Note: the PDK is modified. The flow below ran on IHP SG13G2 with a modified .lib file, in which the cells' delays, pin capacitances and power were randomly rescaled. The results are therefore not those of the original IHP SG13G2. The other PDK files (.lef, .gds, wire RC) are unchanged.

[src/rtl/fpu_pkg.sv]
// Shared FPU definitions: rounding modes, fflags bit positions, operand classes, FSQRT states.
// Latency: none (declarations only).
// Backpressure: n/a.
package fpu_pkg;

    // RISC-V rounding-mode encodings
    localparam logic [2:0] RM_RNE = 3'b000;
    localparam logic [2:0] RM_RTZ = 3'b001;
    localparam logic [2:0] RM_RDN = 3'b010;
    localparam logic [2:0] RM_RUP = 3'b011;
    localparam logic [2:0] RM_RMM = 3'b100;

    // fflags bit indices within {NV,DZ,OF,UF,NX}
    localparam int FF_NV = 4;
    localparam int FF_DZ = 3;
    localparam int FF_OF = 2;
    localparam int FF_UF = 1;
    localparam int FF_NX = 0;

    typedef enum logic [2:0] {
        CLS_ZERO,
        CLS_SUB,
        CLS_NORM,
        CLS_INF,
        CLS_SNAN,
        CLS_QNAN
    } cls_e;

    typedef enum logic [2:0] {
        ST_IDLE,
        ST_PREP,
        ST_ITER,
        ST_ROUND,
        ST_DONE
    } state_e;

endpackage

[src/rtl/fsqrt_round.sv]
// Rounds the truncated root (mantissa + guard + sticky) and renormalises on mantissa carry-out.
// Latency: combinational.
// Backpressure: none; the parent holds inputs stable while the result is captured.
module fsqrt_round
    import fpu_pkg::*;
#(
    parameter int EXP_W = 8,
    parameter int MAN_W = 23
) (
    input  logic [MAN_W-1:0] root_i,
    input  logic             guard_i,
    input  logic             sticky_i,
    input  logic [2:0]       rm_i,
    input  logic [EXP_W-1:0] exp_i,
    output logic [MAN_W-1:0] man_o,
    output logic [EXP_W-1:0] exp_o,
    output logic             nx_o
);

    localparam logic [EXP_W-1:0] EXP_ONE = {{(EXP_W-1){1'b0}}, 1'b1};

    logic           inc;
    logic [MAN_W:0] sum;

    // Root is always positive, so RTZ and RDN truncate; a carry-out means the root reached 2.0
    always_comb begin
        inc = 1'b0;
        case (rm_i)
            RM_RNE:  inc = guard_i & (sticky_i | root_i[0]);
            RM_RUP:  inc = guard_i | sticky_i;
            RM_RMM:  inc = guard_i;
            default: inc = 1'b0;
        endcase
        sum   = {1'b0, root_i} + {{MAN_W{1'b0}}, inc};
        man_o = sum[MAN_W-1:0];
        exp_o = sum[MAN_W] ? (exp_i + EXP_ONE) : exp_i;
        nx_o  = guard_i | sticky_i;
    end

endmodule

[src/rtl/fsqrt_iter.sv]
// Iterative IEEE-754 square root, one root bit per cycle (restoring recurrence); FSQRT_SUBNORM_EN enables subnormal inputs (else DAZ).
// Latency: specials 1 cycle after accept, finite positive operands MAN_W+5 cycles after accept.
// Backpressure: in_ready_o only in IDLE; result held in DONE until out_ready_i; flush_i aborts from any state.
module fsqrt_iter
    import fpu_pkg::*;
#(
    parameter int EXP_W = 8,
    parameter int MAN_W = 23
) (
    input  logic                     clk_i,
    input  logic                     reset_ni,
    input  logic                     flush_i,
    input  logic                     in_valid_i,
    output logic                     in_ready_o,
    input  logic [EXP_W+MAN_W:0]     rs1_i,
    input  logic [2:0]               rm_i,
    output logic                     out_valid_o,
    input  logic                     out_ready_i,
    output logic [EXP_W+MAN_W:0]     result_o,
    output logic [4:0]               fflags_o
);

    localparam int W     = EXP_W + MAN_W + 1;
    localparam int ITERS = MAN_W + 2;          // hidden + MAN_W + guard
    localparam int RW    = MAN_W + 5;          // partial-remainder working width
    localparam int DW    = 2 * ITERS;          // radicand, two bits consumed per step
    localparam int CW    = $clog2(ITERS + 1);
    localparam int SEW   = EXP_W + 2;          // signed unbiased exponent width
    localparam logic [EXP_W-1:0] BIAS = {1'b0, {(EXP_W-1){1'b1}}};
    localparam logic [W-1:0]     QNAN = {1'b0, {EXP_W{1'b1}}, 1'b1, {(MAN_W-1){1'b0}}};

    state_e             state_q;
    logic [EXP_W-1:0]   op_exp_q;
    logic [MAN_W-1:0]   op_man_q;
    logic [2:0]         rm_q;
    logic [DW-1:0]      rad_q;
    logic [RW-3:0]      rem_q;
    logic [ITERS-1:0]   root_q;
    logic [CW-1:0]      cnt_q;
    logic [EXP_W-1:0]   rexp_q;
    logic [W-1:0]       result_q;
    logic [4:0]         fflags_q;

    // ---------------- operand classification at accept ----------------
    logic             in_sign;
    logic [EXP_W-1:0] in_exp;
    logic [MAN_W-1:0] in_man;
    cls_e             in_cls;
    logic             spec_d;
    logic [W-1:0]     spec_res_d;
    logic [4:0]       spec_flags_d;

    assign in_sign = rs1_i[W-1];
    assign in_exp  = rs1_i[W-2:MAN_W];
    assign in_man  = rs1_i[MAN_W-1:0];

    // Classify the raw operand from its exponent and mantissa fields
    always_comb begin
        in_cls = CLS_NORM;
        if (in_exp == {EXP_W{1'b1}}) begin
            if (in_man == '0)          in_cls = CLS_INF;
            else if (in_man[MAN_W-1])  in_cls = CLS_QNAN;
            else                       in_cls = CLS_SNAN;
        end else if (in_exp == '0) begin
            in_cls = (in_man == '0) ? CLS_ZERO : CLS_SUB;
        end
    end

    // Decide whether the result is known without iterating, and what it is
    always_comb begin
        spec_d       = 1'b1;
        spec_res_d   = QNAN;
        spec_flags_d = '0;
        case (in_cls)
            CLS_SNAN: spec_flags_d[FF_NV] = 1'b1;
            CLS_QNAN: spec_res_d = QNAN;
            CLS_INF: begin
                if (in_sign) spec_flags_d[FF_NV] = 1'b1;
                else         spec_res_d = rs1_i;
            end
            CLS_ZERO: spec_res_d = rs1_i;
            CLS_SUB: begin
`ifdef FSQRT_SUBNORM_EN
                if (in_sign) spec_flags_d[FF_NV] = 1'b1;
                else         spec_d = 1'b0;
`else
                // denormals-are-zero: signed zero in, same signed zero out
                spec_res_d = {in_sign, {(W-1){1'b0}}};
`endif
            end
            default: begin
                if (in_sign) spec_flags_d[FF_NV] = 1'b1;
                else         spec_d = 1'b0;
            end
        endcase
    end

    // ---------------- PREP: normalise, halve exponent, build radicand ----------------
    logic [MAN_W:0]          sig_d;
    logic [SEW-1:0]          e_d;
    logic signed [SEW-1:0]   r_d;
    logic [SEW-1:0]          rexp_full_d;
    logic [DW-1:0]           rad_d;

`ifdef FSQRT_SUBNORM_EN
    localparam int LZW = $clog2(MAN_W + 2);
    logic [LZW-1:0] lzc_d;

    // Leading zeros of {0, mantissa}: the highest set bit overrides lower ones
    always_comb begin
        lzc_d = '0;
        for (int i = 0; i < MAN_W; i++) begin
            if (op_man_q[i]) lzc_d = LZW'(MAN_W - i);
        end
    end
`endif

    // Significand in [1,2), doubled for odd exponents so the exponent halves exactly
    always_comb begin
`ifdef FSQRT_SUBNORM_EN
        if (op_exp_q == '0) begin
            sig_d = {1'b0, op_man_q} << lzc_d;
            e_d   = SEW'(1) - SEW'(BIAS) - SEW'(lzc_d);
        end else begin
            sig_d = {1'b1, op_man_q};
            e_d   = SEW'(op_exp_q) - SEW'(BIAS);
        end
`else
        sig_d = {1'b1, op_man_q};
        e_d   = SEW'(op_exp_q) - SEW'(BIAS);
`endif
        rad_d       = e_d[0] ? {sig_d, {(MAN_W+3){1'b0}}}
                             : {1'b0, sig_d, {(MAN_W+2){1'b0}}};
        r_d         = $signed(e_d) >>> 1;
        rexp_full_d = r_d + SEW'(BIAS);
    end

    // ---------------- ITER: one restoring step ----------------
    logic [RW-1:0] part_d;
    logic [RW-1:0] sub_d;
    logic [RW-1:0] trial_d;
    logic          ge_d;

    // Bring down the next radicand pair and try subtracting {root,01}
    always_comb begin
        part_d  = {rem_q, rad_q[DW-1:DW-2]};
        sub_d   = {1'b0, root_q, 2'b01};
        ge_d    = (part_d >= sub_d);
        trial_d = part_d - sub_d;
    end

    // ---------------- ROUND ----------------
    logic [MAN_W-1:0] rnd_man;
    logic [EXP_W-1:0] rnd_exp;
    logic             rnd_nx;
    logic [4:0]       rnd_flags_d;

    fsqrt_round #(
        .EXP_W (EXP_W),
        .MAN_W (MAN_W)
    ) u_round (
        .root_i   (root_q[ITERS-2:1]),
        .guard_i  (root_q[0]),
        .sticky_i (|rem_q),
        .rm_i     (rm_q),
        .exp_i    (rexp_q),
        .man_o    (rnd_man),
        .exp_o    (rnd_exp),
        .nx_o     (rnd_nx)
    );

    // Only inexact can be raised by a finite positive root
    always_comb begin
        rnd_flags_d        = '0;
        rnd_flags_d[FF_NX] = rnd_nx;
    end

    // Remainder stays below 2*root, so these high bits are always zero; hidden root bit is always 1
    logic unused_bits;
    assign unused_bits = ^{trial_d[RW-1:RW-2], rexp_full_d[SEW-1:EXP_W], root_q[ITERS-1]};

    // ---------------- control FSM ----------------
    // Sequence accept -> PREP -> ITERS steps -> ROUND -> DONE; flush overrides everything but reset
    always_ff @(posedge clk_i or negedge reset_ni) begin
        if (!reset_ni) begin
            state_q  <= ST_IDLE;
            op_exp_q <= '0;
            op_man_q <= '0;
            rm_q     <= '0;
            rad_q    <= '0;
            rem_q    <= '0;
            root_q   <= '0;
            cnt_q    <= '0;
            rexp_q   <= '0;
            result_q <= '0;
            fflags_q <= '0;
        end else if (flush_i) begin
            state_q <= ST_IDLE;
        end else begin
            case (state_q)
                ST_IDLE: begin
                    if (in_valid_i) begin
                        op_exp_q <= in_exp;
                        op_man_q <= in_man;
                        rm_q     <= rm_i;
                        if (spec_d) begin
                            result_q <= spec_res_d;
                            fflags_q <= spec_flags_d;
                            state_q  <= ST_DONE;
                        end else begin
                            state_q  <= ST_PREP;
                        end
                    end
                end
                ST_PREP: begin
                    rad_q   <= rad_d;
                    rem_q   <= '0;
                    root_q  <= '0;
                    cnt_q   <= '0;
                    rexp_q  <= rexp_full_d[EXP_W-1:0];
                    state_q <= ST_ITER;
                end
                ST_ITER: begin
                    rad_q  <= {rad_q[DW-3:0], 2'b00};
                    rem_q  <= ge_d ? trial_d[RW-3:0] : part_d[RW-3:0];
                    root_q <= {root_q[ITERS-2:0], ge_d};
                    cnt_q  <= cnt_q + CW'(1);
                    if (cnt_q == CW'(ITERS - 1)) state_q <= ST_ROUND;
                end
                ST_ROUND: begin
                    result_q <= {1'b0, rnd_exp, rnd_man};
                    fflags_q <= rnd_flags_d;
                    state_q  <= ST_DONE;
                end
                ST_DONE: begin
                    if (out_ready_i) state_q <= ST_IDLE;
                end
                default: state_q <= ST_IDLE;
            endcase
        end
    end

    assign in_ready_o  = (state_q == ST_IDLE);
    assign out_valid_o = (state_q == ST_DONE);
    assign result_o    = result_q;
    assign fflags_o    = fflags_q;

endmodule

[config.mk]
export PLATFORM = ihp-sg13g2
export DESIGN_NAME = fsqrt_iter
export DESIGN_NICKNAME = d
export VERILOG_FILES = /design/src/rtl/fpu_pkg.sv /design/src/rtl/fsqrt_round.sv /design/src/rtl/fsqrt_iter.sv
export SDC_FILE = /design/constraint.sdc
export NUM_CORES = 1
export LEC_CHECK = 0
export CORE_ASPECT_RATIO = 0.8
export CORE_MARGIN = 20
export CORE_UTILIZATION = 46
export CTS_CLUSTER_SIZE = 8
export DETAILED_ROUTE_END_ITERATION = 12
export DONT_BUFFER_PORTS = 1
export GPL_TIMING_DRIVEN = 0
export LIB_FILES = /design/modified/sg13g2_stdcell_typ_1p20V_25C.lib
export PLACE_DENSITY_LB_ADDON = 0.05
export SYNTH_ARGS = -nofsm -noshare
export SYNTH_HDL_FRONTEND = slang
export SYNTH_SLANG_ARGS = --single-unit
[constraint.sdc]
create_clock -name clk_i -period 2.92 [get_ports clk_i]
set_input_delay 0 -clock clk_i [delete_from_list [all_inputs] [get_ports clk_i]]
set_output_delay 0 -clock clk_i [all_outputs]
set_load 0.02 [all_outputs]
[ihp-sg13g2_excerpts/config.mk]
# From ihp-sg13g2/config.mk (excerpt)
# The design's config.mk overrides what is set with ?=.
export DONT_USE_CELLS += \
sg13g2_lgcp_1 \
sg13g2_sighold \
sg13g2_slgcp_1 \
sg13g2_dfrbp_2
export CORE_MARGIN ?= 17.5
export PLACE_DENSITY ?= 0.65
export MIN_ROUTING_LAYER    ?= Metal2
export MAX_ROUTING_LAYER    ?= Metal5
[ihp-sg13g2_excerpts/tech.lef]
# From ihp-sg13g2/lef/sg13g2_tech.lef (excerpt)
LAYER Metal2
  TYPE ROUTING ;
  DIRECTION VERTICAL ;
  PITCH 0.48 ;
  WIDTH 0.20 ;
END Metal2
LAYER Metal3
  TYPE ROUTING ;
  DIRECTION HORIZONTAL ;
  PITCH 0.42 ;
  WIDTH 0.20 ;
END Metal3
LAYER Metal4
  TYPE ROUTING ;
  DIRECTION VERTICAL ;
  PITCH 0.48 ;
  WIDTH 0.20 ;
END Metal4
LAYER Metal5
  TYPE ROUTING ;
  DIRECTION HORIZONTAL ;
  PITCH 0.42 ;
  WIDTH 0.20 ;
END Metal5
# From ihp-sg13g2/lef/sg13g2_stdcell.lef (excerpt)
SITE CoreSite
  CLASS CORE ;
  SIZE 0.48 BY 3.78 ;
END CoreSite
[ihp-sg13g2_excerpts/setRC.tcl]
# From ihp-sg13g2/setRC.tcl (excerpt)
# kohm/um and pF/um, for estimates until the routed wires are extracted.
set_layer_rc -layer Metal2 -resistance 2.53519E-03 -capacitance 1.69121E-04
set_layer_rc -layer Metal3 -resistance 1.54329E-03 -capacitance 1.82832E-04
set_layer_rc -layer Metal4 -resistance 6.31424E-04 -capacitance 1.66454E-04
set_layer_rc -layer Metal5 -resistance 6.84051E-04 -capacitance 8.57431E-05
set_wire_rc -signal -resistance 2.07259E-03 -capacitance 1.73072E-04
set_wire_rc -clock -resistance 2.48603E-03 -capacitance 1.44812E-04
[ihp-sg13g2_excerpts/modified/cells.lib]
/* modified .lib (not the original values) */
/* An excerpt, not the whole library; the values are the modified ones that the flow read. It holds,
   for a selection of cell families, the type with the most total area after synthesis of the first
   run. Some cells of the worst setup path after layout of the first run are included. Delay tables
   are given for some arcs of that path, cut to the rows and columns near its slews and loads. Of an
   arc's conditions, only those that set its delay on the path are kept. The other tables are
   samples, cut to their first index points. Everything else is left out. */
/* /design/modified/sg13g2_stdcell_typ_1p20V_25C.lib (modified) */
library (sg13g2_stdcell_typ_1p20V_25C) {
  delay_model : table_lookup;
  capacitive_load_unit (1,pf);
  leakage_power_unit : "1pW";
  time_unit : "1ns";
  voltage_unit : "1V";
  nom_voltage : 1.2;
  power_lut_template (POWER_7x7ds1) {
    variable_1 : input_transition_time;
    variable_2 : total_output_net_capacitance;
  }
  lu_table_template (TIMING_DELAY_7x7ds1) {
    variable_1 : input_net_transition;
    variable_2 : total_output_net_capacitance;
  }
  power_lut_template (passive_POWER_7x1ds1) {
    variable_1 : input_transition_time;
  }
  cell (sg13g2_a21oi_1) {
    area : 9.072;
    cell_leakage_power : 78.9891;
    pin (Y) {
      direction : "output";
      function : "!((A1*A2)+B1)";
    }
    pin (A1) {
      direction : "input";
      capacitance : 0.0029235;
    }
    pin (A2) {
      direction : "input";
      capacitance : 0.00295801;
    }
    pin (B1) {
      direction : "input";
      capacitance : 0.00279194;
    }
  }
  cell (sg13g2_a221oi_1) {
    area : 14.5152;
    pin (Y) {
      direction : "output";
      function : "!((A1*A2)+(B1*B2)+C1)";
      timing () {
        related_pin : "A2";
        timing_sense : negative_unate;
        timing_type : combinational;
        when : "(A1 * B1 * !B2 * !C1)";
        cell_rise (TIMING_DELAY_7x7ds1) {
          index_1 ("0.0186, 0.0966");
          index_2 ("0.001, 0.0234");
          values ( \
            "0.0806623, 0.21643", \
            "0.101244, 0.237866" \
          );
        }
      }
    }
    pin (A1) {
      direction : "input";
      capacitance : 0.00287755;
    }
    pin (A2) {
      direction : "input";
      capacitance : 0.0029124;
    }
    pin (B1) {
      direction : "input";
      capacitance : 0.00283679;
    }
    pin (B2) {
      direction : "input";
      capacitance : 0.00292997;
    }
    pin (C1) {
      direction : "input";
      capacitance : 0.00277022;
    }
  }
  cell (sg13g2_and2_1) {
    area : 9.072;
    cell_leakage_power : 100.455;
    pin (X) {
      direction : "output";
      function : "(A*B)";
      timing () {
        related_pin : "B";
        timing_sense : positive_unate;
        timing_type : combinational;
        cell_fall (TIMING_DELAY_7x7ds1) {
          index_1 ("0.0966, 0.174");
          index_2 ("0.001, 0.0234, 0.039");
          values ( \
            "0.0584195, 0.0930102, 0.114128", \
            "0.0725172, 0.107917, 0.129107" \
          );
        }
      }
    }
    pin (A) {
      direction : "input";
      capacitance : 0.00223745;
    }
    pin (B) {
      direction : "input";
      capacitance : 0.00223179;
    }
  }
  cell (sg13g2_buf_1) {
    area : 7.2576;
    cell_leakage_power : 65.087;
    pin (X) {
      direction : "output";
      function : "A";
    }
    pin (A) {
      direction : "input";
      capacitance : 0.00235393;
    }
  }
  cell (sg13g2_buf_16) {
    area : 45.36;
    pin (X) {
      direction : "output";
      function : "A";
      timing () {
        related_pin : "A";
        timing_sense : positive_unate;
        timing_type : combinational;
        cell_rise (TIMING_DELAY_7x7ds1) {
          index_1 ("0.0186, 0.0966");
          index_2 ("0.001, 0.3744");
          values ( \
            "0.0291042, 0.0675698", \
            "0.0486772, 0.0877635" \
          );
        }
      }
    }
    pin (A) {
      direction : "input";
      capacitance : 0.0177319;
    }
  }
  cell (sg13g2_dfrbpq_1) {
    area : 48.9888;
    cell_leakage_power : 367.572;
    pin (Q) {
      direction : "output";
      function : "IQ";
      timing () {
        related_pin : "CLK";
        timing_sense : non_unate;
        timing_type : rising_edge;
        cell_rise (TIMING_DELAY_7x7ds1) {
          index_1 ("0.0186, 0.0966");
          index_2 ("0.001, 0.0234");
          values ( \
            "0.114108, 0.161736", \
            "0.141535, 0.189582" \
          );
        }
      }
    }
    pin (CLK) {
      direction : "input";
      capacitance : 0.00265889;
      internal_power () {
        rise_power (passive_POWER_7x1ds1) {
          index_1 ("0.0186, 0.0966");
          values ( \
            "0.0118201, 0.0114067" \
          );
        }
      }
    }
    pin (D) {
      direction : "input";
      capacitance : 0.00136284;
    }
    pin (RESET_B) {
      direction : "input";
      capacitance : 0.00488319;
    }
    ff (IQ,IQN) {
      clear : "RESET_B'";
      clocked_on : "CLK";
      next_state : "D";
    }
  }
  cell (sg13g2_inv_1) {
    area : 5.4432;
    cell_leakage_power : 29.6115;
    pin (Y) {
      direction : "output";
      function : "!(A)";
      timing () {
        related_pin : "A";
        timing_sense : negative_unate;
        timing_type : combinational;
        cell_rise (TIMING_DELAY_7x7ds1) {
          index_1 ("0.0186, 0.0966");
          index_2 ("0.001, 0.0234");
          values ( \
            "0.0123388, 0.0509381", \
            "0.0239, 0.0764274" \
          );
        }
      }
    }
    pin (A) {
      direction : "input";
      capacitance : 0.00266673;
    }
  }
  cell (sg13g2_mux2_1) {
    area : 18.144;
    cell_leakage_power : 125.633;
    pin (X) {
      direction : "output";
      function : "(!S*A0)+(S*A1)";
      timing () {
        related_pin : "A0";
        timing_sense : positive_unate;
        timing_type : combinational;
        cell_rise (TIMING_DELAY_7x7ds1) {
          index_1 ("0.0186, 0.0966, 0.174");
          index_2 ("0.001, 0.0234, 0.039");
          values ( \
            "0.0629876, 0.119291, 0.154682", \
            "0.0913016, 0.14787, 0.183338", \
            "0.110569, 0.16785, 0.203431" \
          );
        }
      }
    }
    pin (A0) {
      direction : "input";
      capacitance : 0.00261372;
    }
    pin (A1) {
      direction : "input";
      capacitance : 0.00271153;
    }
    pin (S) {
      direction : "input";
      capacitance : 0.00474729;
    }
  }
  cell (sg13g2_nand2_1) {
    area : 7.2576;
    cell_leakage_power : 38.9979;
    pin (Y) {
      direction : "output";
      function : "!(A*B)";
      internal_power () {
        related_pin : "B";
        rise_power (POWER_7x7ds1) {
          index_1 ("0.0186, 0.0966");
          index_2 ("0.001, 0.0234, 0.039");
          values ( \
            "0.00172634, 0.00185691, 0.00183506", \
            "0.00159133, 0.00173643, 0.00174103" \
          );
        }
      }
    }
    pin (A) {
      direction : "input";
      capacitance : 0.00305909;
    }
    pin (B) {
      direction : "input";
      capacitance : 0.00315681;
    }
  }
  cell (sg13g2_nand3_1) {
    area : 9.072;
    pin (Y) {
      direction : "output";
      function : "!(A*B*C)";
      timing () {
        related_pin : "A";
        timing_sense : negative_unate;
        timing_type : combinational;
        cell_rise (TIMING_DELAY_7x7ds1) {
          index_1 ("0.0186, 0.0966, 0.174");
          index_2 ("0.001, 0.0234, 0.039");
          values ( \
            "0.0158835, 0.0554201, 0.0822281", \
            "0.0305624, 0.0820682, 0.109738", \
            "0.0378464, 0.103244, 0.134103" \
          );
        }
      }
    }
    pin (A) {
      direction : "input";
      capacitance : 0.00305256;
    }
    pin (B) {
      direction : "input";
      capacitance : 0.00319006;
    }
    pin (C) {
      direction : "input";
      capacitance : 0.00315792;
    }
  }
  cell (sg13g2_nor2_1) {
    area : 7.2576;
    cell_leakage_power : 35.6571;
    pin (Y) {
      direction : "output";
      function : "!(A+B)";
      timing () {
        related_pin : "A";
        timing_sense : negative_unate;
        timing_type : combinational;
        cell_rise (TIMING_DELAY_7x7ds1) {
          index_1 ("0.0186, 0.0966");
          index_2 ("0.001, 0.0234, 0.039");
          values ( \
            "0.0281051, 0.115854, 0.176006", \
            "0.0439591, 0.136707, 0.197061" \
          );
        }
      }
    }
    pin (A) {
      direction : "input";
      capacitance : 0.0026758;
    }
    pin (B) {
      direction : "input";
      capacitance : 0.00256877;
    }
  }
  cell (sg13g2_o21ai_1) {
    area : 9.072;
    cell_leakage_power : 55.7216;
    pin (Y) {
      direction : "output";
      function : "!((A1+A2)*B1)";
      timing () {
        related_pin : "A1";
        timing_sense : negative_unate;
        timing_type : combinational;
        cell_rise (TIMING_DELAY_7x7ds1) {
          index_1 ("0.0186, 0.0966, 0.174");
          index_2 ("0.001, 0.0234");
          values ( \
            "0.043447, 0.145358", \
            "0.0619764, 0.166421", \
            "0.0740246, 0.184447" \
          );
        }
      }
      internal_power () {
        related_pin : "B1";
        rise_power (POWER_7x7ds1) {
          index_1 ("0.0186, 0.0966");
          index_2 ("0.001, 0.0234, 0.039");
          values ( \
            "0.00110473, 0.00143974, 0.00143476", \
            "0.00100468, 0.00128577, 0.00131119" \
          );
        }
      }
    }
    pin (A1) {
      direction : "input";
      capacitance : 0.00337155;
    }
    pin (A2) {
      direction : "input";
      capacitance : 0.0033406;
    }
    pin (B1) {
      direction : "input";
      capacitance : 0.00320963;
    }
  }
  cell (sg13g2_or2_1) {
    area : 9.072;
    cell_leakage_power : 58.5964;
    pin (X) {
      direction : "output";
      function : "(A+B)";
    }
    pin (A) {
      direction : "input";
      capacitance : 0.00246875;
    }
    pin (B) {
      direction : "input";
      capacitance : 0.00229712;
    }
  }
  cell (sg13g2_or4_1) {
    area : 14.5152;
    pin (X) {
      direction : "output";
      function : "(A+B+C+D)";
      timing () {
        related_pin : "B";
        timing_sense : positive_unate;
        timing_type : combinational;
        cell_rise (TIMING_DELAY_7x7ds1) {
          index_1 ("0.0966, 0.174, 0.3294");
          index_2 ("0.001, 0.0234, 0.039");
          values ( \
            "0.0789305, 0.129024, 0.161064", \
            "0.0996158, 0.150579, 0.182579", \
            "0.129712, 0.182584, 0.214304" \
          );
        }
      }
    }
    pin (A) {
      direction : "input";
      capacitance : 0.00258785;
    }
    pin (B) {
      direction : "input";
      capacitance : 0.00249715;
    }
    pin (C) {
      direction : "input";
      capacitance : 0.00246439;
    }
    pin (D) {
      direction : "input";
      capacitance : 0.00238229;
    }
  }
  cell (sg13g2_tielo) {
    area : 7.2576;
    cell_leakage_power : 31.8164;
    pin (L_LO) {
      direction : "output";
      function : "0";
    }
  }
  cell (sg13g2_xnor2_1) {
    area : 14.5152;
    cell_leakage_power : 91.5405;
    pin (Y) {
      direction : "output";
      function : "!(A^B)";
      timing () {
        related_pin : "A";
        timing_sense : non_unate;
        timing_type : combinational;
        cell_rise (TIMING_DELAY_7x7ds1) {
          index_1 ("0.0186, 0.0966");
          index_2 ("0.001, 0.0234, 0.039");
          values ( \
            "0.0538521, 0.184551, 0.273584", \
            "0.0811184, 0.216397, 0.30579" \
          );
        }
      }
    }
    pin (A) {
      direction : "input";
      capacitance : 0.00556557;
    }
    pin (B) {
      direction : "input";
      capacitance : 0.00503743;
    }
  }
}
# results with the modified .lib
# == Cells and area after synthesis of the first run, for the excerpt's cell types ==
# synth_cells_by_type
cell,n,area_um2
dfrbpq_1,160,7838.2
o21ai_1,153,1388.0
nand2_1,114,827.4
nand3_1,84,762.0
xnor2_1,52,754.8
a21oi_1,81,734.8
buf_1,101,733.0
mux2_1,38,689.5
nor2_1,81,587.9
inv_1,59,321.1
a221oi_1,21,304.8
and2_1,17,154.2
or2_1,8,72.6
or4_1,5,72.6
buf_16,1,45.4
tielo,1,7.3
types not in the excerpt (20),292,3265.5
all cells,1268,18559.1

# == Slew, load and delay along the final worst setup path of the first run ==
# With extracted wires. A load is pins plus wire; the timer also models wire resistance, so a delay can differ from the table's value at that load.
# layout_path_start
path_kind,register to register
launch_clock_arrival_ns,0.1794
# layout_path_arcs
cell,pins,edge_in_out,input_wire_delay_ns,input_slew_ns,fanout,load_pF,arc_delay_ns,t_out_ns
dfrbpq_1,CLK -> Q,rise -> rise,0.0000,0.0149,1,0.0184,0.1498,0.3292
buf_16,A -> X,rise -> rise,0.0001,0.0602,8,0.0349,0.0430,0.3723
or2_1,A -> X,rise -> rise,0.0006,0.0126,2,0.0081,0.0543,0.4272
a221oi_1,B1 -> Y,rise -> fall,0.0001,0.0313,3,0.0178,0.0838,0.5110
o21ai_1,A1 -> Y,fall -> rise,0.0003,0.0959,4,0.0228,0.1634,0.6748
a221oi_1,A1 -> Y,rise -> fall,0.0004,0.1636,1,0.0080,0.0988,0.7740
nand3b_1,A_N -> Y,fall -> fall,0.0001,0.0772,3,0.0225,0.1435,0.9176
and2_1,B -> X,fall -> fall,0.0010,0.1278,1,0.0025,0.0665,0.9851
buf_1,A -> X,fall -> fall,0.0000,0.0136,4,0.0214,0.0523,1.0374
a221oi_1,A2 -> Y,fall -> rise,0.0003,0.0386,3,0.0164,0.1795,1.2172
or4_1,B -> X,rise -> rise,0.0003,0.1781,2,0.0065,0.1129,1.3304
nand3_1,B -> Y,rise -> fall,0.0000,0.0303,4,0.0230,0.1184,1.4489
nand2_1,A -> Y,fall -> rise,0.0004,0.1277,1,0.0098,0.0527,1.5021
buf_8,A -> X,rise -> rise,0.0001,0.0416,2,0.0129,0.0372,1.5394
buf_1,A -> X,rise -> rise,0.0002,0.0109,8,0.0455,0.0900,1.6295
buf_1,A -> X,rise -> rise,0.0003,0.0989,3,0.0224,0.0762,1.7060
buf_1,A -> X,rise -> rise,0.0004,0.0514,8,0.0558,0.1135,1.8199
nand3_1,A -> Y,rise -> fall,0.0008,0.1205,1,0.0076,0.0744,1.8951
nand3_1,A -> Y,fall -> rise,0.0001,0.0606,1,0.0020,0.0258,1.9209
# layout_path_end
t_arrival_ns,1.9210
required_ns,3.0164
path_slack_ns,1.0955

# results with the modified .lib
==> run summary, run 1 <==
The worst slack at placement came out at 1.11 ns. After clock tree synthesis, the clock-pin slew on the worst setup and hold paths is 0.01 ns. After synthesis, the netlist uses 36 different library cells. sg13g2_dfrbpq_1 is the most common cell in the netlist. The die boundary width is 265 um. The share of layout cells above drive strength 1 is 6.12%. The site row count came out at 46. The number of iterations in the first detailed-routing pass came out at 5. The deepest level of the CTS H-tree is 5. The TritonCTS buffer count is 49. The reg-to-reg critical path endpoint is rem_q[7]. The area enclosed by the die boundary is 58100 um2. The count of maximum capacitance violations came out at 0. The placed wire-length estimate after detailed placement is 33.7 mm.

The worst register-to-register path has a setup slack of 1.10 ns. The post-synthesis average cell area is 14.6 um2. By count the netlist is led by 160 x sg13g2_dfrbpq_1, 153 x sg13g2_o21ai_1, 114 x sg13g2_nand2_1. Summed over all failing endpoints, the final setup total negative slack is 0 ns. The inserted tap cell count came out at 0. The relative slew slack is 83.7%. The number of inserted diodes came out at 0. For this run, the leading register cell type out of synthesis is sg13g2_dfrbpq_1.

The post-route DRC violation count is 0. The max-fanout violation count came to 1. In this run the number of cells on the critical path is 18. The number of antenna violations at the first check in global routing came out at 0. The final number of max-transition violations was 0. Once the clock tree was built, the resizer swapped 0 gates to a different size.

The critical path in this run is classified as reg -> reg. Entering global routing, the biggest net connects 153 pins. The largest buffer count on any clock path came out at 3. The routed via count is 9439. The final period demand of the worst path is 1.82 ns.

After global routing the overflow that remains totals 0. The tightest min-delay check is of the in -> async type. The hold violation count in the final report came out at 27.

The initial utilization of the core area, before any placement, comes to 47.6%. The reg-to-reg critical path startpoint is rad_q[48]. The tree built by TritonCTS fans out to 160 sinks. The setup skew after layout is 0.00626 ns. On the critical path, the stage with the largest delay is an instance of sg13g2_a221oi_1. The logic depth of the worst register-to-register path came out at 18.

The most numerous cell on the critical path is sg13g2_buf_1. On the critical path the largest part of the delay comes from simple AND/OR/NAND/NOR gates. In this run the power density over the cells is 434 nW/um2. The number of endpoints failing setup at the final stage is 0.

Across all setup checks in the final design, the least slack found is 1.10 ns. The layout net count is 1479. The worst-case IR drop observed on VDD is 8070 uV.

The critical-path maximum fanout is 8. The cell type contributing the most total cell area after synthesis is sg13g2_dfrbpq_1. The buffer cell driving the clock tree root is sg13g2_buf_8. The largest single stage delay on the critical path is 0.18 ns. Synthesis produced 1268 cells. The reported leakage power came out at 0.689 uW. The number of input and output port buffers inserted came out at 0.

The area of the placeable core is 39000 um2. The final cell area excluding filler cells came out at 21300 um2. The first global-routing pass estimated 70.4 mm of wire. STA puts the critical path data arrival time at 1.92 ns.

The wire length after detailed routing is 45.5 mm. In the post-synthesis netlist, the biggest area contributors are sg13g2_dfrbpq_1 42%, sg13g2_o21ai_1 7.5%, sg13g2_nand2_1 4.5%. The kind of start point of the critical path is a flip-flop.

The floorplan step set the die height to 220 um. The worst hold slack across all endpoints came out at -0.0652 ns. The number of global-route vias before repair came to 10009. The number of synthesis warnings is 1. The detail route stage leaves a number of antenna-violating nets equal to 0. The flow ran to the end, but the final reports show violations. The fmax came out at 548 MHz. The worst setup path is captured at a flip-flop. The cell area that synthesis handed to floorplanning was 18600 um2. Walking the worst path, the cells encountered are buf_16, or2_1, a221oi_1, o21ai_1, a221oi_1, nand3b_1, and2_1, buf_1, a221oi_1, or4_1, nand3_1, nand2_1, buf_8, buf_1, buf_1, buf_1, nand3_1, nand3_1. The aggregate global-route resource usage came out at 10.5%. The actual transition at the worst max-transition pin is 0.408 ns. For this run, the register share of the synthesized area comes to 42.2%.

The utilization after layout came out at 54.7%. From synthesis to final layout, the design area changed by 14.9%. The TritonCTS clock tree is built. The synthesized design contains 160 register bits.

The data required time at the worst endpoint came out at 3.02 ns. The total buffers and inverters traversed by the critical path came out at 6. The number of top-level design ports is 79. The later pin in the worst-skew pair is clocked with a latency of 0.18 ns.

The final reports fail on hold timing, fanout limit. In this run the biggest area consumer among cell types represents 42.2% of the synthesized area. In the finished design, the share of the clock period the worst path needs comes to 62.5%.

The detailed-route wire length per cell is 31.6 um. The congestion estimate from routability-driven global placement came to 0.487. The vias per cell is 6.57. Setup repair after global routing left no endpoint under its margin. For this block, the initial DRC count from the detailed router was 474. The cell area reported after detailed placement came out at 19100 um2.
## cell usage in the layout, fill, tap and decap left out, drive strengths merged
cell         Yosys  final
xor2             6      6
nand2          114    114
a22oi           10     10
nor2            81     81
a21o            17     17
nand3b           9      9
and2            19     19
inv             61     61
a21oi           81     81
nand3           84     84
nand2b          29     29
a221oi          21     21
and4             4      4
nand4           43     43
nor2b           35     35
xnor2           52     52
or2              8      8
or3              4      4
nor4            30     30
buf            133    256
mux2            38     38
dlygate4sd3      0     44
dfrbpq         160    160
o21ai          153    153
nor3            58     58
and3            12     12
tielo            1      3
or4              5      5
## final cells by class
class                           instances  area (um2)
Multi-Input combinational cell        913        9080
Tie cell                                3        21.8
Sequential cell                       160        7840
Timing Repair Buffer                  118        1260
Fill cell                            2206       17600
Clock buffer                           49        1500
Inverter                               61         336
Buffer                                133        1300
## through the flow
step / std cells / power, uW
floorplan: 1270 / 6050
global placement: 1270 / 6760
detailed placement: 1344 / 6900
CTS: 1437 / 9240
global route: 1437 / 9730
finish: 1437 / 9260
## logic make-up after synthesis
group,after synthesis,share of synthesized area [%]
other,1,0.0391
XOR/XNOR,58,4.54
AND/OR/NAND/NOR,535,25.8
buffers and inverters,194,8.82
multiplexers,38,3.72
flip-flops,160,42.2
AO/OA/AOI/OAI,282,14.8
## power breakdown
group          internal [uW]  switching, uW  total [uW]
Combinational           1060           1750        2810
Clock                   1490            789        2280
Sequential              3930            234        4170
## layer usage
layer | wire [um] | vias up | track usage, %
Metal5 | 148 | - | 0.0955
Metal4 | 1160 | 8 | 0.381
Metal3 | 23000 | 182 | 19.4
Metal2 | 21100 | 4394 | 22.2
Metal1 | - | 4855 | -
## how the worst max path moves through the flow
stage	startpoint	to	slack, ns
5_1_grt	rem_q[10]	rem_q[14]	0.91
3_3_place_gp	rem_q[20]	result_o[22]	1.13
2_1_floorplan	rad_q[48]	rem_q[24]	1.60
6_report	rad_q[48]	rem_q[7]	1.10
3_5_place_dp	rad_q[48]	rem_q[14]	1.11
4_1_cts	rad_q[48]	rem_q[14]	1.10
## sequential cells by signal (all words and copies together) (netlist names)
register / count
op_man_q: 23
cnt_q: 5
root_q: 25
rm_q: 3
rad_q: 25
op_exp_q: 8
result_o: 32
rexp_q: 8
state_q: 3
fflags_o: 2
rem_q: 26
## worst register-to-register path, delay by kind of cell, from the launching register on
family,cells,stage delay (ns)
AO/OA/AOI/OAI,4,0.52
buffers and inverters,6,0.41
flip-flops,1,0.15
AND/OR/NAND/NOR,8,0.65
## timing repair
item,in CTS,in global routing
setup buffers,0,0
hold endpoints to repair,42,0
hold buffers,44,0
(Power assumes the default switching activity.)
==> run 2: changes to the inputs <==
- ABC_AREA: unset -> 1
- clock period: 2.92 -> 1.7 ns (I/O delays scaled with it)
# results with the modified .lib
==> run summary, run 2 <==
The flow ran to the end, but the final reports show violations. The final reports fail on hold timing, fanout limit. The path type of the worst min-delay path is in -> async. The number of inserted diodes is 0 (unchanged). The tree is rooted in a sg13g2_buf_8.

The largest buffer count on any clock path is 3 (unchanged). The worst slack at placement came to -0.237 ns (-1.35 ns). The residual antenna-violating net count after detailed routing is 0 (unchanged). The minimum setup slack in the final design came out at 0.0535 ns (-1.04 ns). The clock sink count came out at 160 (unchanged).

The maximum vdd drop came out at 45700 uV (+470%). The hold violation count in the final report is 134 (+400%). The number of synthesis warnings came out at 1 (unchanged). The share of the yosys chip area belonging to registers was 49.4% (+7.2 points).

In the layout the commonest cells are 183 x sg13g2_inv_1, 153 x sg13g2_buf_1, 144 x sg13g2_nor2_1, 139 x sg13g2_dfrbpq_1, 137 x sg13g2_nand2_1. The wire length after detailed routing came out at 34.7 mm (-24%). The peak per-stage delay on the critical path came out at 0.14 ns (-0.04 ns). The Metal2 layer wirelength in the final routing came out at 17.3 mm (-18%).

In the synthesized netlist the dominant register cell turns out to be sg13g2_dfrbpq_1. The layout net count is 1390 (-6.0%). The clock-pin slew on the worst setup and hold paths is 0.01 ns (about the same). The site row count is 43 (-6.5%). The slowest stage of the critical path is the sg13g2_dfrbpq_2 cell. The cell type contributing the most total cell area after synthesis is sg13g2_dfrbpq_1.

The portion of total power attributed to the clock network came out at 19.9% (-4.7 points). The die extent in y was 206 um (-6.2%). The final number of max-transition violations is 0 (unchanged). The starting utilization of the core area came to 47.1% (-0.55 points). The arrival time at the worst endpoint is 1.74 ns (-0.18 ns). The power density of the placed cells came out at 1010 nW/um2 (+130%). The reported leakage power came out at 0.578 uW (-16%). The number of global-route vias before repair came out at 8162 (-18%).

The inserted tap cell count came to 0 (unchanged). The net switching power came out at 6360 uW (+130%). The cell count after synthesis is 1136 (-10%).

The routability congestion estimate came out at 0.545 (+12%). The post-synthesis average cell area came to 14.0 um2 (-4.6%). The number of DRC violations after detailed-routing iteration 0 came out at 315 (-34%). The most common cell in the synthesized netlist is sg13g2_inv_1. The switching part of the total power is 32.9% (+3.0 points). In this run the critical register-to-register path is launched from rem_q[7]. The fmax came to 607 MHz (+11%).

The area of the placeable core was 33700 um2 (-14%). The setup slack of the most critical reg-to-reg path came out at 0.05 ns (-1.04 ns). The number of antenna violations at the first check in global routing came out at 0 (unchanged). The post-route clock period utilization is 96.9% (+34 points). The TritonCTS buffer count came out at 49 (unchanged). The critical-path maximum fanout was 4 (-4).

The actual transition at the worst max-transition pin is 0.291 ns (-0.117 ns). The combinational share of power was 36.2% (+5.9 points). The die boundary width is 248 um (-6.4%). The data required time at the worst endpoint came out at 1.79 ns (-1.23 ns).

The latest clock arrival within the worst-skew pair came to 0.18 ns (about the same). The detailed-route wire length per cell is 25.7 um (-19%). The kind of end point of the critical path is a flip-flop. The post-route DRC violation count is 0 (unchanged). The synthesis-to-layout area growth came out at 20.4%.

The cell internal power dissipation came out at 13000 uW (+100%). The worst setup path is launched from a flip-flop. The flip-flop count of the largest register after layout came out at 32 (unchanged).

The routed via count is 8078 (-14%). The max-fanout violation count is 1 (unchanged). Sorting the synthesized cells by area gives the leading types as sg13g2_dfrbpq_1 49%, sg13g2_o21ai_1 7.6%, sg13g2_nor2_1 6.8%. The relative slew slack is 88.4% (+4.7 points). The commonest cells after synthesis are 183 x sg13g2_inv_1, 160 x sg13g2_dfrbpq_1, 148 x sg13g2_nor2_1. The most common cell after layout, fill and taps aside is sg13g2_inv_1. Setup repair after global routing could not meet its margin everywhere.

The number of endpoints failing setup at the final stage came to 0 (unchanged). The cell family with the largest share of critical-path delay is simple AND/OR/NAND/NOR gates. The flop and latch count out of synthesis was 160 (unchanged). The TritonCTS clock tree is built. In this run the critical register-to-register path is captured at result_o[30]. The worst hold slack across all endpoints came to -0.0688 ns (-0.00358 ns).

The number of input and output port buffers inserted came out at 0 (unchanged). The number of iterations in the first detailed-routing pass is 4 (-1). The utilization after layout is 56.7% (+1.9 points).

The critical path is of the reg -> reg type. The share of layout cells above drive strength 1 is 10.2% (+4.1 points). The count of different cell masters after synthesis came out at 30 (-17%). The count of maximum capacitance violations came out at 0 (unchanged).

The vias per cell came to 5.99 (-8.8%). The part of the total power dissipated in sequential elements is 43.9% (-1.1 points). The total Metal4 wirelength after detailed routing is 661 um (-43%). The final cell area excluding filler cells was 19100 um2 (-10%).

The logic depth of the worst register-to-register path came to 29 (+11). The setup skew after layout came out at 0.00496 ns (-0.00130 ns). The cell area reported after detailed placement is 16200 um2 (-15%). The global-route wire length before repair is 52.6 mm (-25%). The aggregate global-route resource usage came to 8.86% (-1.6 points). The placed wire-length estimate after detailed placement is 24.2 mm (-28%). The number of top-level design ports is 79 (unchanged). The top cell type's share of synthesized area is 49.4% (+7.2 points). The pin count of the biggest net entering global routing is 136 (-11%). The instance count on the critical path is 29 (+11).

The netlist area before placement is 15900 um2 (-15%). The detailed-routed wire length on Metal3 is 16.7 mm (-28%). The deepest level of the CTS H-tree is 5 (unchanged). The overall power of the completed layout came out at 19300 uW (+110%). The global-route congestion overflow total is 0 (unchanged). The area enclosed by the die boundary is 51000 um2 (-12%). The most numerous cell on the critical path is sg13g2_nand2_2. The total buffers and inverters traversed by the critical path came out at 7 (+1). The final period demand of the worst path is 1.65 ns (-0.178 ns).
## run 2: changes by cell type in the layout (fill, tap and decap cells not counted), moves of 22 or more
cell            change
sg13g2_nor4_1      -22
sg13g2_nor3_1      -50
sg13g2_mux2_1      -25
sg13g2_nand2_1     +23
sg13g2_nor2b_1     -31
sg13g2_xnor2_1     -38
sg13g2_nor2_1      +63
sg13g2_nand3_1     -32
sg13g2_a22oi_1     +44
sg13g2_buf_1       -22
sg13g2_inv_1      +124
sg13g2_nand4_1     -33
## run 2: layer usage
metal | up-vias | track usage [%] | share of wire, %
Metal1 | 4250 | - | -
Metal2 | 3710 | 20.0 | 50
Metal3 | 118 | 15.7 | 48
Metal4 | 0 | 0.243 | 1.9
Metal5 | - | 0 | 0
## run 2: repair_timing
item                                   CTS  global route
hold buffers                            41             0
endpoints found under the hold margin   65             0
setup endpoints to repair               33            36
gates cloned                             0             0
gates resized for setup                  8            45
pin swaps                                2            25
setup buffers                           32            49
## run 2: worst register-to-register path, delay by kind of cell (launching register included)
family	cells	stage delay, ns
AO/OA/AOI/OAI	1	0.03
buffers and inverters	7	0.32
flip-flops	1	0.14
AND/OR/NAND/NOR	21	1.08
## run 2: through the flow
stage               cells  TNS (ns)  hold WS, ns
floorplan            1138         0       0.0708
detailed placement   1181     -2.87       0.0816
CTS                  1303         0      0.00318
finish               1348         0      -0.0688
global route         1348    -0.393       0.0187
global placement     1138    -0.971       0.0790
## run 2: layout make-up
class / instances / area, um2
tie: 3 / 21.8
buffer: 48 / 356
timing repair buffer: 162 / 1600
inverter: 192 / 1090
clock buffer: 49 / 1500
multi-input combinational: 734 / 6650
sequential: 160 / 7880
fill: 1863 / 14600
## run 2: how the worst max path moves through the flow
stage	end	slack, ns	startpoint
after floorplan	result_o[30]	0.30	rem_q[8]
after global placement	result_o[28]	-0.21	rem_q[16]
after detailed placement	result_o[28]	-0.24	rm_q[0]
after CTS	result_o[28]	0.002	rm_q[0]
after global routing	result_o[28]	-0.09	rem_q[9]
final	result_o[30]	0.05	rem_q[7]
## run 2: cell families (layout without fill, tap and decap cells)
group | after synthesis | after routing | share of synthesized area (%)
compound gates | 271 | 271 | 16.2
xor+xnor | 17 | 17 | 1.56
buf+inv | 241 | 451 | 9.15
flops | 160 | 160 | 49.4
mux | 13 | 13 | 1.49
other cells | 1 | 3 | 0.0458
simple gates | 433 | 433 | 22.2
## run 2: power groups by stage
stage	combinational [uW]	sequential, uW	clock, uW
after floorplan	4380	8210	0
after global placement	5570	8460	0
after detailed placement	5860	8440	0
after CTS	6500	8450	3870
after global routing	7910	8630	4040
final	6990	8490	3840
==> run 3: changes to the inputs <==
- ABC_AREA: 1 -> unset
# results with the modified .lib
==> run summary, run 3 (same netlist as run 1, synthesis figures left out) <==
The flow ran to the end, but the final reports show violations. The checks that failed: hold timing, fanout limit. The number of iterations in the first detailed-routing pass came out at 5 (+1). The total instance count after detailed placement was 1344 (+14%). The deepest level of the CTS H-tree is 5 (unchanged). The number of antenna violations at the first check in global routing is 0 (unchanged). The critical path in this run is classified as reg -> reg.

The clock-pin slew on the worst setup and hold paths is 0.02 ns (about the same). The number of inserted diodes is 0 (unchanged). The minimum setup slack in the final design came out at 0.103 ns (+0.0494 ns). The peak per-stage delay on the critical path was 0.14 ns (about the same). The worst hold slack across all endpoints came to -0.0658 ns (+0.00304 ns). The die extent in y is 220 um (+6.6%). The reg-to-reg critical path startpoint is rad_q[48]. The library cell used most frequently in the layout, excluding fill and tap cells, is sg13g2_buf_1.

The routed via count is 9580 (+19%). The detailed-routed wire length on Metal3 is 23.2 mm (+39%). The routability congestion estimate is 0.487 (-11%). The reg-to-reg critical path endpoint is rem_q[14]. The aggregate global-route resource usage was 10.5% (+1.6 points).

The largest buffer count on any clock path is 3 (unchanged). The Metal2 layer wirelength in the final routing came out at 21.1 mm (+22%). The setup slack of the most critical reg-to-reg path is 0.10 ns (+0.05 ns). The area of the placeable core is 39000 um2 (+16%). The post-route DRC violation count was 0 (unchanged). The detailed-route wire length per cell came out at 31.4 um (+22%). The die boundary width is 265 um (+6.8%). The post-route clock period utilization came out at 93.9% (-2.9 points). The global-route wire length before repair came to 70.5 mm (+34%). The flip-flop count of the largest register after layout came to 32 (unchanged).

The area enclosed by the die boundary came out at 58100 um2 (+14%). The slowest stage of the critical path belongs to the cell sg13g2_dfrbpq_1. The layout filler cell count is 2186 (+17%). The number of top-level design ports came out at 79 (unchanged). The critical-path maximum fanout is 8 (+4). From synthesis to final layout, the design area changed by 16.6%. The number of DRC violations after detailed-routing iteration 0 came out at 459 (+46%). The data required time at the worst endpoint is 1.79 ns (about the same). The logic depth of the worst register-to-register path is 21 (-28%).

The total Metal4 wirelength after detailed routing came out at 1.40 mm (+110%). The latest clock arrival within the worst-skew pair came to 0.18 ns (about the same). The worst hold path belongs to the class in -> async. The placed wire-length estimate after detailed placement came to 33.7 mm (+39%).

The hold violation count in the final report came out at 78 (-42%). The wire length after detailed routing was 45.8 mm (+32%). The relative slew slack came to 86.1% (-2.2 points).

The layout net count is 1504 (+8.2%). The worst slack at placement is -0.109 ns (+0.128 ns). The setup skew after layout is 0.00599 ns (+0.00103 ns). The starting utilization of the core area came out at 47.6% (+0.55 points).

The area of all sequential standard cells is 7840 um2 (-0.48%). The number of global-route vias before repair is 10028 (+23%). The instance count on the critical path is 21 (-28%). The max-fanout violation count is 1 (unchanged).

The number of endpoints failing setup at the final stage was 0 (unchanged). The multi-input gate area in the final layout is 9140 um2 (+37%). The total buffers and inverters traversed by the critical path came out at 9 (+2). The reported leakage power is 0.681 uW (+18%). The utilization after layout was 55.5% (-1.2 points).

The tree is rooted in a sg13g2_buf_8. The final number of max-transition violations came out at 0 (unchanged). The final period demand of the worst path came out at 1.60 ns (-0.0494 ns). The arrival time at the worst endpoint came out at 1.69 ns (-0.05 ns).

Among the stages of the critical path, the cell type that occurs most often is sg13g2_buf_1. The final standard cell count with taps included and fillers excluded came out at 1462 (+8.5%). The clock sink count came to 160 (unchanged). The residual antenna-violating net count after detailed routing is 0 (unchanged). The power density of the placed cells came out at 753 nW/um2 (-26%).

The maximum vdd drop came to 15200 uV (-67%). The worst setup path is captured at a flip-flop. Leaving out fill and tap cells, the most frequent cells in the layout are 181 x sg13g2_buf_1, 160 x sg13g2_dfrbpq_1, 153 x sg13g2_o21ai_1, 114 x sg13g2_nand2_1, 84 x sg13g2_nand3_1. The fmax came out at 626 MHz (+3.1%).

The global-route congestion overflow total is 0 (unchanged). TritonCTS built the clock tree. The share of layout cells above drive strength 1 is 7.93% (-2.3 points). The actual transition at the worst max-transition pin came to 0.348 ns (+0.0562 ns). The vias per cell came out at 6.55 (+9.3%). The pin count of the biggest net entering global routing came out at 153 (+13%). The site row count is 46 (+7.0%). The number of input and output port buffers inserted was 0 (unchanged). The critical path goes through buf_16, or2_1, a221oi_1, buf_2, o21ai_1, buf_2, a221oi_1, nand3b_1, buf_1, buf_1, nand3_1, buf_1, nand2_1, a221oi_1, nor4_2, and2_1, buf_4, buf_2, buf_1, o21ai_1, nand3_1. The TritonCTS buffer count was 49 (unchanged). The worst setup path is launched from a flip-flop. The inserted tap cell count is 0 (unchanged).

The count of maximum capacitance violations is 0 (unchanged). On the critical path the largest part of the delay comes from simple AND/OR/NAND/NOR gates.
## run 3: metrics by stage
| step | area, um2 | power, uW | hold slack (ns) | setup TNS (ns) |
|---|---|---|---|---|
| finish | 21600 | 16300 | -0.0658 | 0 |
| CTS | 21500 | 16000 | 0.00185 | 0 |
| global route | 21600 | 17100 | 0.00161 | -0.00745 |
| detailed placement | 19100 | 11900 | 0.102 | -1.86 |
| global placement | 18600 | 11600 | 0.102 | -0.224 |
| floorplan | 18600 | 10400 | 0.0708 | 0 |
## run 3: worst reg2reg max path: stages, from the launching register on
cell,delay [ns]
sg13g2_dfrbpq_1,0.14
sg13g2_buf_16,0.04
sg13g2_or2_1,0.08
sg13g2_a221oi_1,0.09
sg13g2_buf_2,0.06
sg13g2_o21ai_1,0.03
sg13g2_buf_2,0.05
sg13g2_a221oi_1,0.13
sg13g2_nand3b_1,0.10
sg13g2_buf_1,0.05
sg13g2_buf_1,0.04
sg13g2_nand3_1,0.07
sg13g2_buf_1,0.04
sg13g2_nand2_1,0.02
sg13g2_a221oi_1,0.08
sg13g2_nor4_2,0.13
sg13g2_and2_1,0.07
sg13g2_buf_4,0.05
sg13g2_buf_2,0.05
sg13g2_buf_1,0.10
sg13g2_o21ai_1,0.06
sg13g2_nand3_1,0.04
## run 3: final cells by class
class | count | area share, %
buffer | 132 | 5.98
timing repair buffer | 144 | 6.94
inverter | 61 | 1.55
clock buffer | 49 | 6.95
multi-input combinational | 913 | 42.2
sequential | 160 | 36.2
tie | 3 | 0.101
## run 3: worst max path at each step
stage	end	start	slack, ns
after CTS	rem_q[22]	rem_q[10]	0.02
after detailed placement	rem_q[14]	rad_q[48]	-0.11
after global placement	result_o[22]	rem_q[20]	-0.09
after floorplan	rem_q[24]	rad_q[48]	0.38
after global routing	rem_q[14]	rad_q[48]	-0.007
final	rem_q[14]	rad_q[48]	0.10
## run 3: power by group
| part | switching, uW | total (uW) | internal [uW] |
|---|---|---|---|
| registers | 403 | 7160 | 6760 |
| clock network | 1350 | 3910 | 2560 |
| logic | 3130 | 5210 | 2080 |
| total | 4890 | 16300 | 11400 |
## run 3: per-layer routing
metal	GRT usage, %	part of all wire, %
Metal5	0.0298	0.19
Metal2	22.4	46
Metal4	0.314	3.0
Metal3	19.5	51
## run 3: repair_timing
item / CTS / global route
gates resized for setup: 5 / 13
pin swaps: 7 / 14
setup endpoints to repair: 24 / 30
endpoints found under the hold margin: 42 / 0
hold buffers: 44 / 0
setup buffers: 11 / 15
